$ cat config.mk
export PLATFORM = ihp-sg13g2
export DESIGN_NAME = alu32
export DESIGN_NICKNAME = d
export VERILOG_FILES = /design/src/rtl/alu32_pkg.sv /design/src/rtl/alu32_control.sv /design/src/rtl/alu32.sv
export SDC_FILE = /design/constraint.sdc
export NUM_CORES = 2
export LEC_CHECK = 0
export BUFFER_PORTS_ARGS = -buffer_cell sg13g2_buf_2
export CAP_MARGIN = 20
export CORE_UTILIZATION = 36
export CTS_CLUSTER_SIZE = 7
export DETAILED_ROUTE_END_ITERATION = 8
export HOLD_SLACK_MARGIN = 0.02
export PLACE_DENSITY = 0.55
export SYNTH_ARGS = -nofsm -noshare
export SYNTH_HDL_FRONTEND = slang
export SYNTH_SLANG_ARGS = --single-unit
$ cat constraint.sdc
create_clock -name Clock -period 5.44 [get_ports Clock]
set_input_delay 0.272 -clock Clock [delete_from_list [all_inputs] [get_ports Clock]]
set_output_delay 0.272 -clock Clock [all_outputs]
set_load 0.02 [all_outputs]
$ cat src/rtl/alu32_pkg.sv
// Shared encodings for the alu32 execute/memory stage: ALUOp classes,
// R-type funct codes, I-type opcodes and the 4-bit ALU control word.
package alu32_pkg;

  typedef logic [3:0] alu_ctrl_t;

  localparam logic [1:0] ALUOP_MEM    = 2'b00;
  localparam logic [1:0] ALUOP_BRANCH = 2'b01;
  localparam logic [1:0] ALUOP_RTYPE  = 2'b10;
  localparam logic [1:0] ALUOP_ITYPE  = 2'b11;

  localparam logic [5:0] FUNCT_ADD = 6'b100000;
  localparam logic [5:0] FUNCT_SUB = 6'b100010;
  localparam logic [5:0] FUNCT_AND = 6'b100100;
  localparam logic [5:0] FUNCT_OR  = 6'b100101;
  localparam logic [5:0] FUNCT_SLT = 6'b101010;
  localparam logic [5:0] FUNCT_NOR = 6'b100111;

  localparam logic [5:0] OPC_ADDI = 6'b001000;
  localparam logic [5:0] OPC_ANDI = 6'b001100;
  localparam logic [5:0] OPC_ORI  = 6'b001101;
  localparam logic [5:0] OPC_SLTI = 6'b001010;

  // Control word layout: [3] Ainvert, [2] Bnegate, [1:0] op select.
  localparam alu_ctrl_t ALU_AND = 4'b0000;
  localparam alu_ctrl_t ALU_OR  = 4'b0001;
  localparam alu_ctrl_t ALU_ADD = 4'b0010;
  localparam alu_ctrl_t ALU_SUB = 4'b0110;
  localparam alu_ctrl_t ALU_SLT = 4'b0111;
  localparam alu_ctrl_t ALU_NOR = 4'b1100;

  localparam logic [1:0] OP_AND = 2'b00;
  localparam logic [1:0] OP_OR  = 2'b01;
  localparam logic [1:0] OP_ADD = 2'b10;
  localparam logic [1:0] OP_SLT = 2'b11;

endpackage

$ cat src/rtl/alu32_control.sv
// Combinational ALU control decode: ALUOp + funct + opcode -> control word.
// NOR decode is present only when ALU_NOR_EN is defined.
module alu32_control
  import alu32_pkg::*;
(
  input  logic [1:0] i_alu_op,
  input  logic [5:0] i_funct,
  input  logic [5:0] i_opcode,
  output alu_ctrl_t  o_alu_ctrl
);

  always_comb begin
    o_alu_ctrl = ALU_ADD;
    case (i_alu_op)
      ALUOP_MEM:    o_alu_ctrl = ALU_ADD;
      ALUOP_BRANCH: o_alu_ctrl = ALU_SUB;
      ALUOP_RTYPE: begin
        case (i_funct)
          FUNCT_ADD: o_alu_ctrl = ALU_ADD;
          FUNCT_SUB: o_alu_ctrl = ALU_SUB;
          FUNCT_AND: o_alu_ctrl = ALU_AND;
          FUNCT_OR:  o_alu_ctrl = ALU_OR;
          FUNCT_SLT: o_alu_ctrl = ALU_SLT;
`ifdef ALU_NOR_EN
          FUNCT_NOR: o_alu_ctrl = ALU_NOR;
`endif
          default:   o_alu_ctrl = ALU_ADD;
        endcase
      end
      ALUOP_ITYPE: begin
        case (i_opcode)
          OPC_ADDI: o_alu_ctrl = ALU_ADD;
          OPC_ANDI: o_alu_ctrl = ALU_AND;
          OPC_ORI:  o_alu_ctrl = ALU_OR;
          OPC_SLTI: o_alu_ctrl = ALU_SLT;
          default:  o_alu_ctrl = ALU_ADD;
        endcase
      end
      default: o_alu_ctrl = ALU_ADD;
    endcase
  end

endmodule

$ cat src/rtl/alu32.sv
// Execute/memory stage: ALU control decode, 32-bit ALU with flags and a
// word-organised data memory. Define ALU_NOR_EN to enable the NOR decode.
module alu32
  import alu32_pkg::*;
#(
  parameter int DMEM_WORDS = 64
) (
  input  logic        Clock,
  input  logic        Reset_n,
  input  logic [1:0]  ALUOp,
  input  logic [5:0]  Funct,
  input  logic [5:0]  Opcode,
  input  logic [31:0] A,
  input  logic [31:0] B,
  input  logic [31:0] WriteData,
  input  logic        MemWrite,
  input  logic        MemRead,
  output logic [3:0]  ALUCtrl,
  output logic [31:0] ALUResult,
  output logic        Zero,
  output logic        Overflow,
  output logic        CarryOut,
  output logic [31:0] ReadData
);

  localparam int AW = $clog2(DMEM_WORDS);

  alu_ctrl_t   w_ctrl;
  logic        w_ainv;
  logic        w_bneg;
  logic [1:0]  w_op;
  logic [31:0] w_a;
  logic [31:0] w_b;
  logic [32:0] w_sum;
  logic        w_ovf;
  logic [31:0] w_result;
  logic [AW-1:0] w_index;

  logic [31:0] r_mem [DMEM_WORDS];

  alu32_control u_control (
    .i_alu_op  (ALUOp),
    .i_funct   (Funct),
    .i_opcode  (Opcode),
    .o_alu_ctrl(w_ctrl)
  );

  assign w_ainv = w_ctrl[3];
  assign w_bneg = w_ctrl[2];
  assign w_op   = w_ctrl[1:0];

  assign w_a   = w_ainv ? ~A : A;
  assign w_b   = w_bneg ? ~B : B;
  // Carry-in equals Bnegate so that a + ~b + 1 forms the two's-complement subtract.
  assign w_sum = {1'b0, w_a} + {1'b0, w_b} + {32'b0, w_bneg};
  assign w_ovf = (w_a[31] == w_b[31]) && (w_sum[31] != w_a[31]);

  always_comb begin
    w_result = w_sum[31:0];
    case (w_op)
      OP_AND:  w_result = w_a & w_b;
      OP_OR:   w_result = w_a | w_b;
      OP_ADD:  w_result = w_sum[31:0];
      // Sign of the difference corrected by overflow gives true signed A < B.
      OP_SLT:  w_result = {31'b0, w_sum[31] ^ w_ovf};
      default: w_result = w_sum[31:0];
    endcase
  end

  assign ALUCtrl   = w_ctrl;
  assign ALUResult = w_result;
  assign Zero      = (w_result == 32'h0);
  assign Overflow  = w_ovf;
  assign CarryOut  = w_sum[32];

  // Byte address: low two bits and bits above the array size are dropped.
  assign w_index = w_result[AW+1:2];

  always_ff @(posedge Clock) begin
    if (!Reset_n) begin
      for (int i = 0; i < DMEM_WORDS; i++) begin
        r_mem[i] <= 32'h0;
      end
    end else if (MemWrite) begin
      r_mem[w_index] <= WriteData;
    end
  end

  assign ReadData = MemRead ? r_mem[w_index] : 32'h0;

endmodule

==> results.py <==
metrics = {
    "status": {
        "status": "complete, but fails checks",
        "failed_checks": "max-fanout violations",
    },
    "finish": {
        "multiInputGateArea_um2": 79010,
        "final_nets": 15450,
        "layout-drive-gt1-share_pct": 6.086,
        "largest_reg_flops": 2048,
        "mostFrequentLayoutCells": "nand2_1 (4259), o21ai_1 (2257), dfrbpq_1 (2048), tiehi (2048), buf_1 (1633)",
        "top_register": "r_mem",
        "fillerInstances": 32340,
        "regArea_um2": 100300,
        "largestRegisters": "r_mem (2048)",
        "syn_to_final_growth_pct": 19.73,
        "layout_commonest_cell": "nand2_1",
    },
    "grt": {
        "grt_pass1_vias": 91980,
        "grt_max_degree": 17,
        "grt_overflow": 0,
        "antenna_found_initial": 20,
        "grt_first_pass_wirelength_um": 786200,
        "grt_use_total_pct": 11.91,
    },
    "drt": {
        "avgViaCountPerCell": 6.195,
        "vias": 95190,
        "post_drt_wl_per_cell_um": 36.82,
        "ant_nets": 0,
        "drt_wl_total_um": 565700,
        "drcViolationCount": 0,
        "detail_route.first_pass.iterations": 5,
        "drt-initial-drc-count": 6742,
    },
    "critical_path": {
        "r2r_end": "r_mem[36][27]",
        "crit_start": "Opcode[5]",
        "crit_slowest_cell": "and2_1",
        "crit_fanout": 8,
        "r2r_setup_slack_ns": 4.77,
        "crit_type": "input port to output pin",
        "cp_num_buf_inv": 10,
        "critical-path-max-stage-delay_ns": 0.29,
        "crit_family": "buffers and inverters",
        "crit_top_cell": "buf_2",
        "cp_data_required_time_ns": 5.17,
        "worstSetupStartpointType": "input port",
        "setup.worst_path.end_class": "output pin",
        "rr_worst_depth": 2,
        "cp.arrival_ns": 4.72,
        "r2r_start": "r_mem[36][27]",
    },
    "hold_path": {
        "holdCritStartpoint": "WriteData[5]",
        "hold_depth": 3,
        "hold_end": "r_mem[29][5]",
        "hp-class": "input port to flip-flop",
    },
    "timing": {
        "setup_violations": 0,
        "drv_fanout": 1,
        "fmax_mhz": 200.5,
        "fin_setup_tns_ns": 0,
        "finalCritPeriodShare_pct": 91.68,
        "maxSlewViolCount": 0,
        "slew_headroom_pct": 65.80,
        "final_hold_viol_count": 0,
        "finClkSkew_ns": 0,
        "period_needed_ns": 4.987,
        "worst_pin_slew_ns": 0.8576,
        "rsz0062_at_grt": "false",
        "setup_slack_ns": 0.4528,
    },
    "die": {
        "die_h_um": 766.6,
        "core_um2": 533300,
        "start_util_pct": 36.12,
        "nWellTaps": 0,
        "std_cell_rows": 193,
        "die_w_um": 766.6,
        "io-pin-count": 185,
        "dieArea_um2": 587600,
    },
    "clock_network": {
        "clock_latency_ns": 0.45,
        "cts.sinks": 2048,
        "h-tree-depth": 6,
        "clk_pin_slew_worst_paths_ns": 0.02,
        "cts_root_buf": "buf_16",
        "numCtsBuffers": 374,
        "clock_path_buffers": 4,
        "cts_tree": "done",
    },
    "synth": {
        "netlist_area_um2": 192700,
        "synth_area_leaders": "dfrbpq_1 (52%), nand2_1 (16%), o21ai_1 (11%), a22oi_1 (3.8%), buf_1 (2.8%)",
        "yosysWarnings": 1,
        "netlist-cell-type-count": 43,
        "avgSynthCellArea_um2": 15.86,
        "synth.top_cell.area_share_pct": 52.08,
        "ys_ff_latch": 2048,
        "synth_cells": 12140,
        "synth_top_area_cell": "dfrbpq_1",
        "yosysSeqAreaShare_pct": 52.08,
        "synth_flop_cell": "dfrbpq_1",
    },
    "placement": {
        "dpl.hpwl_um": 440900,
        "place_worst_setup_slack_ns": -0.01901,
        "gp_congestion": 0.4903,
        "numPortBuffers": 183,
    },
    "pwr": {
        "leakage_nw": 20060,
        "ir_worst_vdd_mv": 14.78,
        "p_per_area_nw_per_um2": 175.4,
    },
    "run": {
        "cap_viol_max_count": 0,
    },
}
==> per-stage QoR <==
step	utilization [%]	instance area, um2	cells	hold slack (ns)	power, mW
after floorplan	-	207500	14190	0.2701	22.94
after global placement	39.73	211900	14930	0.2808	24.57
after detailed placement	39.74	211900	14930	0.2844	24.57
after CTS	43.25	230600	15360	0.04542	40.38
after global routing	43.25	230700	15360	0.02332	41.29
final	43.25	230700	15370	0.1875	40.46
==> layer usage <==
layer	global-route usage (%)	wire length, um
Metal5	0.04624	1083
Metal4	0.4266	29640
Metal3	20.62	268000
Metal2	27.03	267000
==> cell type report <==
class / count / area share, %
Timing Repair Buffer: 2173 / 7.747
Antenna cell: 2 / 0.004719
Inverter: 63 / 0.1581
Tie cell: 2049 / 6.447
Multi-Input combinational cell: 8629 / 34.25
Clock buffer: 402 / 7.896
Sequential cell: 2048 / 43.49
==> worst register-to-register path: cells and delay by family, from the launching register on <==
kind | cells | stage delay (ns)
simple gates | 1 | 0.11
compound gates | 1 | 0.20
flops | 1 | 0.20
==> what timing repair did <==
action | in CTS | in global routing
hold endpoints to repair | 160 | 0
setup endpoints to repair | 2 | 10
setup buffers | 0 | 0
gates resized for setup | 1 | 4
hold buffers | 31 | 0
==> cell usage after synthesis, drive strengths merged (59+ instances only) <==
library cell and instances:
nor2 212, o21ai 2257, inv 63, mux4 112, buf 1402, mux2 256
dfrbpq 2048, nand4 139, and2 59, nand3 71, a21oi 136, a221oi 170
nand2 4262, a22oi 679
==> worst max-delay path by stage <==
stage	cells past startpoint	slack, ns	end
3_5_place_dp	27	-0.02	ReadData[14]
5_1_grt	24	0.02	Zero
2_1_floorplan	28	1.83	Zero
3_3_place_gp	24	0.21	r_mem[8][10]
4_1_cts	22	0.22	ReadData[28]
6_report	26	0.45	ReadData[19]
==> power by group <==
group	internal, mW	total, mW	switching [mW]
Clock	10.7	16.0	5.25
Sequential	20.6	20.7	0.0570
Combinational	1.16	3.77	2.60
==> logic make-up (layout without fill, tap and decap cells) <==
logic type                Yosys count  in the layout  share of synthesized area, %
xor gates and xnor gates           68             68                        0.5124
other                               2           2051                      0.007535
and+or+nand+nor                  4909           4909                         19.20
buffers and inverters            1465           2638                         6.916
AOI/OAI and AO/OA                3284           3284                         16.65
muxes                             368            368                         4.627
DFF                              2048           2048                         52.08
(Power assumes the default switching activity.)
